## src/rtl/devision_pkg.sv

```systemverilog
`default_nettype none
// ============================================================================
// Module   : devision_pkg
// Brief    : State encoding and default width shared by the division
//            controller and its datapath.
// Revision : 1.0
// ============================================================================
package devision_pkg;

    localparam int DEFAULT_WIDTH = 5;

    typedef logic [2:0] state_t;

    localparam state_t IDLE   = 3'd0;
    localparam state_t LOAD_A = 3'd1;
    localparam state_t LOAD_B = 3'd2;
    localparam state_t CHECK  = 3'd3;
    localparam state_t SUB    = 3'd4;
    localparam state_t WB     = 3'd5;
    localparam state_t DONE   = 3'd6;
    localparam state_t ERR    = 3'd7;

endpackage
`default_nettype wire

```

## src/rtl/devision_controller.sv

```systemverilog
`default_nettype none
// ============================================================================
// Module   : devision_controller
// Brief    : Moore FSM sequencing the repeated-subtraction divider; flags
//            divide-by-zero and pulses done on completion.
// Revision : 1.0
// ============================================================================
module devision_controller
    import devision_pkg::*;
#(
    parameter int WIDTH = DEFAULT_WIDTH
) (
    input  logic             clk,
    input  logic             rst_n,
    input  logic             start,
    input  logic [WIDTH-1:0] data_in,
    input  logic             lt,
    input  logic             gt,
    input  logic             eq,
    output logic             lda,
    output logic             ldb,
    output logic             clrp,
    output logic             incp,
    output logic             selin,
    output logic             busy,
    output logic             done,
    output logic             dz
);

    state_t r_state;
    state_t w_next;
    logic   r_zero_q;
    logic   w_unused_flags;

    // Only lt steers the loop; gt/eq are carried for interface completeness.
    assign w_unused_flags = gt | eq;

    always_ff @(posedge clk or negedge rst_n) begin
        if (!rst_n) begin
            r_state  <= IDLE;
            r_zero_q <= 1'b0;
        end else begin
            r_state <= w_next;
            if (r_state == LOAD_A)
                r_zero_q <= (data_in == '0);
        end
    end

    always_comb begin
        w_next = r_state;
        case (r_state)
            IDLE:    w_next = start ? LOAD_A : IDLE;
            LOAD_A:  w_next = LOAD_B;
            LOAD_B:  w_next = r_zero_q ? ERR : CHECK;
            CHECK:   w_next = lt ? DONE : SUB;
            SUB:     w_next = WB;
            WB:      w_next = CHECK;
            DONE:    w_next = IDLE;
            ERR:     w_next = IDLE;
            default: w_next = IDLE;
        endcase
    end

    // selin stays high through SUB so the bus still holds A-B when WB loads A.
    always_comb begin
        lda   = 1'b0;
        ldb   = 1'b0;
        clrp  = 1'b0;
        incp  = 1'b0;
        selin = 1'b0;
        busy  = 1'b0;
        done  = 1'b0;
        dz    = 1'b0;
        case (r_state)
            LOAD_A: begin
                lda  = 1'b1;
                busy = 1'b1;
            end
            LOAD_B: begin
                ldb  = 1'b1;
                clrp = 1'b1;
                busy = 1'b1;
            end
            CHECK: begin
                selin = 1'b1;
                busy  = 1'b1;
            end
            SUB: begin
                incp  = 1'b1;
                selin = 1'b1;
                busy  = 1'b1;
            end
            WB: begin
                lda  = 1'b1;
                busy = 1'b1;
            end
            DONE: done = 1'b1;
            ERR: begin
                done = 1'b1;
                dz   = 1'b1;
            end
            default: ;
        endcase
    end

endmodule
`default_nettype wire

```

## config.mk

```make
export PLATFORM = ihp-sg13g2
export DESIGN_NAME = devision_controller
export DESIGN_NICKNAME = d
export VERILOG_FILES = /design/src/rtl/devision_pkg.sv /design/src/rtl/devision_controller.sv
export SDC_FILE = /design/constraint.sdc
export NUM_CORES = 1
export LEC_CHECK = 0
export ABC_AREA = 1
export BUFFER_PORTS_ARGS = -buffer_cell sg13g2_buf_4
export CORE_AREA = 30 30 93 96
export DETAILED_ROUTE_END_ITERATION = 10
export DIE_AREA = 0 0 123 126
export HOLD_SLACK_MARGIN = 0.15
export PLACE_DENSITY = 0.39
export SETUP_SLACK_MARGIN = 0.3
export SYNTH_ARGS = -nofsm -noshare
export SYNTH_HDL_FRONTEND = slang
export SYNTH_SLANG_ARGS = --single-unit
```

## constraint.sdc

```tcl
create_clock -name clk -period 0.8 [get_ports clk]
set_clock_uncertainty 0.2 [all_clocks]
set_input_delay 0.08 -clock clk [delete_from_list [all_inputs] [get_ports clk]]
set_output_delay 0.08 -clock clk [all_outputs]
set_load 0.005 [all_outputs]
```

==> flow_metrics.py, run 1 <==
metrics = {
    "run_status": {
        "status": "finished, violations left",
        "violations": "hold timing, setup timing",
    },
    "setup_path": {
        "rr_worst_depth": 5,
        "crit_required_ns": 0.52,
        "cp-end-kind": "output port",
        "cpMaxStageDelayCell": "dfrbpq_2",
        "worst-path-stages": 4,
        "r2r-start": "r_state[2]",
        "r2r_slack_ns": -0.16,
        "critical_path.top_delay_family": "simple AND/OR/NAND/NOR gates",
        "cpPeakStageDelay_ns": 0.21,
        "critical_path_class": "register to output port",
        "critical_path.max_fanout": 5,
        "crit_chain": "nand3b_1 -> nor2b_2 -> nand2_1 -> buf_4",
        "r2r_end": "r_state[1]",
        "path_buf_inv": 1,
        "startpoint_type": "register",
        "arrival_ns": 0.72,
    },
    "grt": {
        "grt_pass1_wl_mm": 1.98,
        "grt_max_degree": 7,
        "grt-ovfl-total": 0,
        "antenna_found_initial": 0,
        "grt_util_all_layers": 0.0126,
        "first_global_vias": 310,
    },
    "finish": {
        "final_cell_mix": "buf_1, buf_4, nand2_1, buf_2, nor2_1",
        "layout_commonest_cell": "buf_1",
        "drive_above_1_share": 0.500,
        "design_area_um2": 909,
        "final_cell_count_no_fill": 72,
        "n_antenna_cell": 0,
        "layout.nets": 84,
        "syn_to_final_growth_pct": 98.8,
    },
    "routing": {
        "dr.pass1.iters": 3,
        "ant_nets": 0,
        "wl_per_cell_um": 19.8,
        "first_iter_violations": 2,
        "dr_total_vias": 300,
        "routed_wl_mm": 1.43,
        "drt-vias-per-instance": 4.17,
        "drc_errors": 0,
    },
    "place": {
        "io_buffer_count": 16,
        "place_area_um2": 746,
        "routabilityCongestion": 0.496,
        "dpl.cell_count": 58,
        "dp_hpwl_mm": 1.20,
    },
    "yosys": {
        "synth_area_um2": 457,
        "synth_fp_nets": 46,
        "yosys_warnings": 1,
        "ys_seq_area_frac": 0.429,
        "ys_types": 14,
        "avgSynthCellArea_um2": 13.1,
        "ys_ff_latch": 4,
        "syn_inst": 35,
    },
    "cts": {
        "cts_tree": "built",
        "cts.sinks": 4,
        "clockRootBuffer": "buf_2",
        "clock_latency_ns": 0.14,
        "cts_buffer_depth": 2,
        "numCtsBuffers": 3,
        "htreeDepth": 1,
        "path_clk_slew_ns": 0.03,
    },
    "power": {
        "power_density_nw_per_um2": 1530,
        "total_power_mw": 1.39,
        "ir_drop_v": 0.00607,
        "power.leakage_nw": 199,
    },
    "die": {
        "start_util": 0.114,
        "num_rows": 17,
        "core_um2": 4010,
        "die_area_um2": 15500,
        "io_pins": 19,
        "die_h_um": 126,
        "dieWidth_um": 123,
        "tapCellCount": 0,
    },
    "sta": {
        "drv_fanout": 0,
        "fin_ws_ns": -0.202,
        "worstMarginPinSlew_ns": 0.108,
        "fmax_mhz": 998,
        "fin_crit_sh": 1.25,
        "hold_ws_ns": -0.0751,
        "finalSetupViolations": 11,
        "fin_setup_tns_ns": -1.58,
        "min_period_ns": 1.00,
        "final_hold_viol_count": 7,
        "drv_slew": 0,
        "slew_headroom": 0.957,
        "rsz0062_at_grt": "yes",
    },
    "job": {
        "drv_cap": 0,
    },
    "min_path": {
        "hold_path_class": "input pin to async pin",
    },
}
==> stage by stage <==
stage                     setup slack, ns   util
after floorplan                    0.0316      -
after global placement            -0.0663  0.186
after detailed placement          -0.0617  0.186
after CTS                          -0.206  0.214
after global routing               -0.259  0.227
final                              -0.202  0.227
==> metal layers <==
| metal | vias to the layer above | routed length [um] | share of wire | track usage |
|---|---|---|---|---|
| Metal5 | - | 0 | 0 | 0 |
| Metal4 | 0 | 5 | 0.0035 | 0 |
| Metal3 | 2 | 527 | 0.37 | 0.0173 |
| Metal2 | 118 | 896 | 0.63 | 0.0356 |
| Metal1 | 180 | - | - | - |
==> area by class of cell <==
| class | instances | area, um^2 |
|---|---|---|
| sequential | 4 | 201 |
| clock buffer | 4 | 34.5 |
| timing repair buffer | 34 | 405 |
| inverter | 6 | 43.5 |
| fill | 299 | 3100 |
| multi-input combinational | 24 | 225 |
==> cell families (layout without fill, tap and decap cells) <==
group / Yosys count / after routing / share of synthesized area
and+or+nand+nor: 22 / 22 / 0.429
buffers and inverters: 7 / 44 / 0.103
DFF: 4 / 4 / 0.429
AOI/OAI and AO/OA: 2 / 2 / 0.0397
==> Yosys cell counts, drive strengths merged <==
master | n | share of area
nand2b | 1 | 0.020
o21ai | 2 | 0.040
inv | 6 | 0.087
nand2 | 9 | 0.14
nor2b | 2 | 0.048
dfrbpq | 4 | 0.43
nor2 | 7 | 0.12
buf | 1 | 0.016
nand3b | 1 | 0.028
nor3 | 2 | 0.071
==> where the power goes <==
| group | total (mW) | internal, mW | switching, mW |
|---|---|---|---|
| sequential | 0.468 | 0.397 | 0.0707 |
| clock | 0.143 | 0.0872 | 0.0551 |
| combinational | 0.782 | 0.490 | 0.292 |
==> registers in the layout (all words and copies together) (netlist names) <==
name	cells
r_zero_q	1
r_state	3
==> worst reg2reg max path, stage by stage, from the launching register on <==
cell and delay [ns]:
dfrbpq_2 0.20, nand3b_1 0.13, buf_1 0.09, buf_1 0.06, buf_1 0.06, o21ai_1 0.08
==> worst max path at each step <==
stage               start          to  slack [ns]
3_5_place_dp   r_state[1]        busy       -0.06
5_1_grt        r_state[1]        busy       -0.26
2_1_floorplan  r_state[1]  r_state[1]        0.03
3_3_place_gp   r_state[1]        busy       -0.07
6_report       r_state[2]        busy       -0.20
4_1_cts        r_state[1]        busy       -0.21
==> repair_timing <==
action	in CTS	in global routing
setup endpoints to repair	12	12
pin swaps	3	3
setup buffers	6	4
hold endpoints to repair	8	8
gates resized for setup	8	4
No activity file was read; power rests on OpenSTA's default activity.
==> run 2, diff against run 1 <==
--- a/config.mk
+++ b/config.mk
@@ -6,13 +6,15 @@
 export NUM_CORES = 1
 export LEC_CHECK = 0
 export ABC_AREA = 1
-export BUFFER_PORTS_ARGS = -buffer_cell sg13g2_buf_4
+export CAP_MARGIN = 10
 export CORE_AREA = 30 30 93 96
 export DETAILED_ROUTE_END_ITERATION = 10
 export DIE_AREA = 0 0 123 126
+export DONT_BUFFER_PORTS = 1
 export HOLD_SLACK_MARGIN = 0.15
-export PLACE_DENSITY = 0.39
+export PLACE_DENSITY = 0.33
 export SETUP_SLACK_MARGIN = 0.3
+export SKIP_LAST_GASP = 1
 export SYNTH_ARGS = -nofsm -noshare
 export SYNTH_HDL_FRONTEND = slang
 export SYNTH_SLANG_ARGS = --single-unit
==> flow_metrics.py, run 2 (synthesis results as in run 1) <==
metrics = {
    "power": {
        "ir_drop_v": 0.00522,
        "power_density_nw_per_um2": 1700,
        "power.leakage_nw": 209,
        "total_power_mw": 1.12,
    },
    "finish": {
        "reg.largest.list": "r_state: 3 flops, r_zero_q: 1 flops",
        "drive_above_1_share": 0.421,
        "largest-register": "r_state",
        "utilization": 0.164,
        "syn_to_final_growth_pct": 44.0,
        "largest_register_ffs": 3,
        "n_antenna_cell": 0,
        "final_cell_mix": "buf_1, buf_2, nand2_1, nor2_2",
        "layout_commonest_cell": "buf_1",
        "design_area_um2": 659,
        "layout.nets": 69,
    },
    "die": {
        "io_pins": 19,
        "num_rows": 17,
        "start_util": 0.114,
        "dieWidth_um": 123,
        "die_h_um": 126,
        "die_area_um2": 15500,
        "tapCellCount": 0,
        "core_um2": 4010,
    },
    "place": {
        "place_ws_ns": -0.0442,
        "dp_hpwl_mm": 1.18,
        "routabilityCongestion": 0.522,
        "place_area_um2": 528,
        "io_buffer_count": 0,
    },
    "routing": {
        "drt-vias-per-instance": 4.35,
        "dr.pass1.iters": 2,
        "first_iter_violations": 1,
        "wl_metal2_um": 631,
        "routed.top_layer": "Metal3",
        "wl_per_cell_um": 23.9,
        "metal3_length_um": 730,
        "wl_metal4_um": 0,
        "drc_errors": 0,
        "dr_total_vias": 248,
        "ant_nets": 0,
        "routed_wl_mm": 1.36,
    },
    "setup_path": {
        "critical_path.max_fanout": 6,
        "r2r_slack_ns": -0.10,
        "critical_path_class": "register to output port",
        "r2r-start": "r_state[2]",
        "arrival_ns": 0.66,
        "cp-end-kind": "output port",
        "r2r_end": "r_state[2]",
        "crit_required_ns": 0.52,
        "startpoint_type": "register",
        "rr_worst_depth": 4,
    },
    "grt": {
        "antenna_found_initial": 0,
        "grt_pass1_wl_mm": 1.92,
        "grt-ovfl-total": 0,
        "first_global_vias": 279,
        "grt_util_all_layers": 0.0124,
        "grt_max_degree": 7,
    },
    "cts": {
        "path_clk_slew_ns": 0.03,
        "numCtsBuffers": 3,
        "cts_buffer_depth": 2,
        "clock_latency_ns": 0.14,
        "cts.sinks": 4,
        "clockRootBuffer": "buf_2",
        "cts_tree": "built",
        "htreeDepth": 1,
    },
    "sta": {
        "fin_ws_ns": -0.140,
        "min_period_ns": 0.940,
        "fin_crit_sh": 1.18,
        "drv_fanout": 0,
        "worstMarginPinSlew_ns": 0.154,
        "slew_headroom": 0.939,
        "rsz0062_at_grt": "yes",
        "fmax_mhz": 1060,
        "drv_slew": 0,
        "hold_ws_ns": -0.165,
        "final_hold_viol_count": 7,
        "finalSetupViolations": 11,
    },
    "run_status": {
        "violations": "hold timing, setup timing",
        "status": "finished, violations left",
    },
    "min_path": {
        "hold_path_class": "input pin to async pin",
    },
    "job": {
        "drv_cap": 0,
    },
}
## run 2: changes by cell type in the layout (fill, tap and decap cells not counted)
cell / change
buf_4: -12
buf_8: -4
nor2_2: +2
buf_1: -1
nor2_1: -2
buf_2: +2
## run 2: critical path, cell delays in order, from the launching register on
cell and delay, ns:
dfrbpq_2 0.21, nand3b_1 0.09, nor2b_2 0.15, nand2_2 0.08
## run 2: timing repair
action | 4_1_cts | 5_1_grt
hold endpoints to repair | 8 | 8
pin swaps | 5 | 4
setup endpoints to repair | 12 | 12
setup buffers | 7 | 2
resized for setup | 11 | 1
## run 2: how the worst max path moves through the flow
stage                     slack [ns]         end  depth (start not counted)       start
after global placement         -0.04  r_state[2]                          3  r_state[2]
after CTS                      -0.16         ldb                          3  r_state[1]
after global routing           -0.19        busy                          3  r_state[2]
after detailed placement       -0.04  r_state[1]                          4  r_state[1]
final                          -0.14        busy                          3  r_state[2]
after floorplan                 0.03  r_state[1]                          4  r_state[1]
## run 2: power breakdown
group	internal [mW]	switching, mW	total (mW)
logic	0.256	0.264	0.520
registers	0.397	0.0605	0.458
clock network	0.0871	0.0521	0.139
## run 2: metrics by stage
step,setup TNS (ns),instances,hold slack [ns]
after floorplan,0,35,-0.0230
after global placement,-0.123,44,-0.0199
after detailed placement,-0.133,44,-0.0198
after CTS,-1.28,55,-0.167
after global routing,-1.52,57,-0.175
final,-0.962,57,-0.165
## run 2: area by class of cell
| class | instances | area, um^2 |
|---|---|---|
| Timing Repair Buffer | 19 | 147 |
| Inverter | 6 | 43.5 |
| Sequential cell | 4 | 201 |
| Fill cell | 311 | 3350 |
| Clock buffer | 4 | 34.5 |
| Multi-Input combinational cell | 24 | 232 |
## run 2: metal layers
layer,track usage,vias to the layer above
Metal2,0.0227,96
Metal4,0,0
Metal3,0.0261,0
Metal1,-,152
Metal5,0,-
==> run 3, diff against run 2 <==
--- a/config.mk
+++ b/config.mk
@@ -6,13 +6,13 @@
 export NUM_CORES = 1
 export LEC_CHECK = 0
 export ABC_AREA = 1
+export BUFFER_PORTS_ARGS = -buffer_cell sg13g2_buf_4
 export CAP_MARGIN = 10
 export CORE_AREA = 30 30 93 96
 export DETAILED_ROUTE_END_ITERATION = 10
 export DIE_AREA = 0 0 123 126
-export DONT_BUFFER_PORTS = 1
 export HOLD_SLACK_MARGIN = 0.15
-export PLACE_DENSITY = 0.33
+export PLACE_DENSITY = 0.38
 export SETUP_SLACK_MARGIN = 0.3
 export SKIP_LAST_GASP = 1
 export SYNTH_ARGS = -nofsm -noshare
==> constraint.sdc (replaced) <==
create_clock -name clk -period 1.1 [get_ports clk]
set_clock_uncertainty 0.2 [all_clocks]
set_input_delay 0.11 -clock clk [delete_from_list [all_inputs] [get_ports clk]]
set_output_delay 0.11 -clock clk [all_outputs]
set_load 0.005 [all_outputs]
==> flow_metrics.py, run 3 (synthesis results as in run 1) <==
metrics = {
    "run_status": {
        "status": "finished, violations left",
        "violations": "hold timing",
    },
    "setup_path": {
        "arrival_ns": 0.72,
        "critical_path.max_fanout": 6,
        "cpMaxStageDelayCell": "dfrbpq_2",
        "crit_chain": "nand3b_1 -> nor2b_2 -> nand2_1 -> buf_4",
        "cp-end-kind": "output port",
        "cpPeakStageDelay_ns": 0.22,
        "startpoint_type": "register",
        "crit_required_ns": 0.79,
        "critical_path_class": "register to output port",
    },
    "sta": {
        "final_hold_viol_count": 2,
        "fmax_mhz": 972,
        "min_period_ns": 1.03,
        "fin_crit_sh": 0.935,
        "rsz0062_at_grt": "yes",
        "drv_slew": 0,
        "fin_ws_ns": 0.0715,
        "hold_ws_ns": -0.0388,
        "slew_headroom": 0.956,
        "worstMarginPinSlew_ns": 0.109,
        "drv_fanout": 0,
        "fin_setup_tns_ns": 0,
        "finalSetupViolations": 0,
    },
    "finish": {
        "final_cell_mix": "buf_4, buf_1, nand2_1, nor2_1, buf_2",
        "reg.largest.list": "r_state: 3 flops, r_zero_q: 1 flops",
        "layout.nets": 78,
        "layout_commonest_cell": "buf_4",
        "utilization": 0.212,
        "syn_to_final_growth_pct": 85.7,
        "drive_above_1_share": 0.492,
        "n_antenna_cell": 0,
        "largest_register_ffs": 3,
        "design_area_um2": 849,
        "largest-register": "r_state",
    },
    "min_path": {
        "hold_path_class": "input pin to register",
    },
    "routing": {
        "routed_wl_mm": 1.35,
        "dr_total_vias": 275,
        "ant_nets": 0,
        "wl_per_cell_um": 20.8,
        "first_iter_violations": 7,
        "dr.pass1.iters": 3,
        "drt-vias-per-instance": 4.23,
        "drc_errors": 0,
    },
    "grt": {
        "grt_pass1_wl_mm": 1.97,
        "grt_util_all_layers": 0.0129,
        "first_global_vias": 310,
        "grt_max_degree": 7,
        "grt-ovfl-total": 0,
        "antenna_found_initial": 0,
    },
    "cts": {
        "path_clk_slew_ns": 0.03,
        "numCtsBuffers": 3,
        "cts.sinks": 4,
        "cts_buffer_depth": 2,
        "clockRootBuffer": "buf_2",
        "htreeDepth": 1,
        "clock_latency_ns": 0.14,
        "cts_hold_buf": 1,
        "cts_tree": "built",
    },
    "place": {
        "place_area_um2": 686,
        "place_ws_ns": 0.163,
        "io_buffer_count": 16,
        "routabilityCongestion": 0.496,
    },
    "die": {
        "die_h_um": 126,
        "io_pins": 19,
        "dieWidth_um": 123,
        "tapCellCount": 0,
        "num_rows": 17,
        "die_area_um2": 15500,
        "core_um2": 4010,
        "start_util": 0.114,
    },
    "power": {
        "p_sw_mw": 0.270,
        "power_frac_clock": 0.097,
        "pwr-share-seq": 0.376,
        "power.leakage_nw": 200,
        "p_int_mw": 0.640,
        "swShare": 0.296,
        "p_comb_frac": 0.527,
        "power_density_nw_per_um2": 1070,
        "ir_drop_v": 0.00672,
    },
    "job": {
        "drv_cap": 0,
    },
}
-- run 3: cell count changes in the layout (fill, tap and decap cells not counted) --
cell,before,now
inv_2,3,1
buf_8,0,3
dlygate4sd3_1,0,1
nor2_2,4,1
buf_1,15,9
buf_2,8,5
nor2_1,3,6
inv_1,2,4
buf_4,0,13
-- run 3: worst max-delay path: cells and delay by family (launching register included) --
kind	cells	cell delay, ns
flops	1	0.22
buf+inv	1	0.08
simple gates	3	0.28
-- run 3: final cells by class --
| class | count | area [um^2] |
|---|---|---|
| fillers | 304 | 3160 |
| inverters | 6 | 39.9 |
| multi-input cells | 24 | 221 |
| flip-flops and latches | 4 | 201 |
| repair buffers | 28 | 359 |
| clock buffers | 3 | 27.2 |
-- run 3: worst paths after layout --
path	start	slack [ns]	end	depth (start not counted)
worst max-delay path	r_state[2]	0.07	busy	4
worst min-delay path	lt	-0.04	r_state[1]	3
worst max register to register	r_state[1]	0.14	r_state[2]	7
worst min register to register	r_zero_q	0.09	r_zero_q	2
max in group asynchronous	rst_n	0.35	r_state[0]	2
min in group asynchronous	rst_n	0.33	r_zero_q	2
-- run 3: stage by stage --
stage          instances  power, mW
2_1_floorplan         35      0.492
3_3_place_gp          50      0.715
3_5_place_dp          50      0.712
4_1_cts               62      0.874
5_1_grt               65      0.977
6_report              65      0.910
-- run 3: repair_timing --
item,4_1_cts,5_1_grt
setup buffers,8,3
endpoints found under the hold margin,8,4
resized for setup,2,4
setup endpoints to repair,11,11
gates cloned,0,0
pin swaps,4,3
-- run 3: power by group through the flow --
| stage | Clock [mW] | Sequential (mW) | Combinational (mW) |
|---|---|---|---|
| after detailed placement | 0 | 0.345 | 0.368 |
| after global placement | 0 | 0.347 | 0.369 |
| after CTS | 0.0925 | 0.343 | 0.438 |
| final | 0.0883 | 0.343 | 0.479 |
| after floorplan | 0 | 0.333 | 0.159 |
| after global routing | 0.0984 | 0.348 | 0.530 |
-- run 3: metal layers --
| layer | vias up | GRT usage | wire length [um] | share of wire |
|---|---|---|---|---|
| Metal4 | 0 | 0 | 2 | 0.0015 |
| Metal3 | 2 | 0.0232 | 610 | 0.45 |
| Metal1 | 168 | - | - | - |
| Metal2 | 105 | 0.0290 | 737 | 0.55 |
| Metal5 | - | 0 | 0 | 0 |
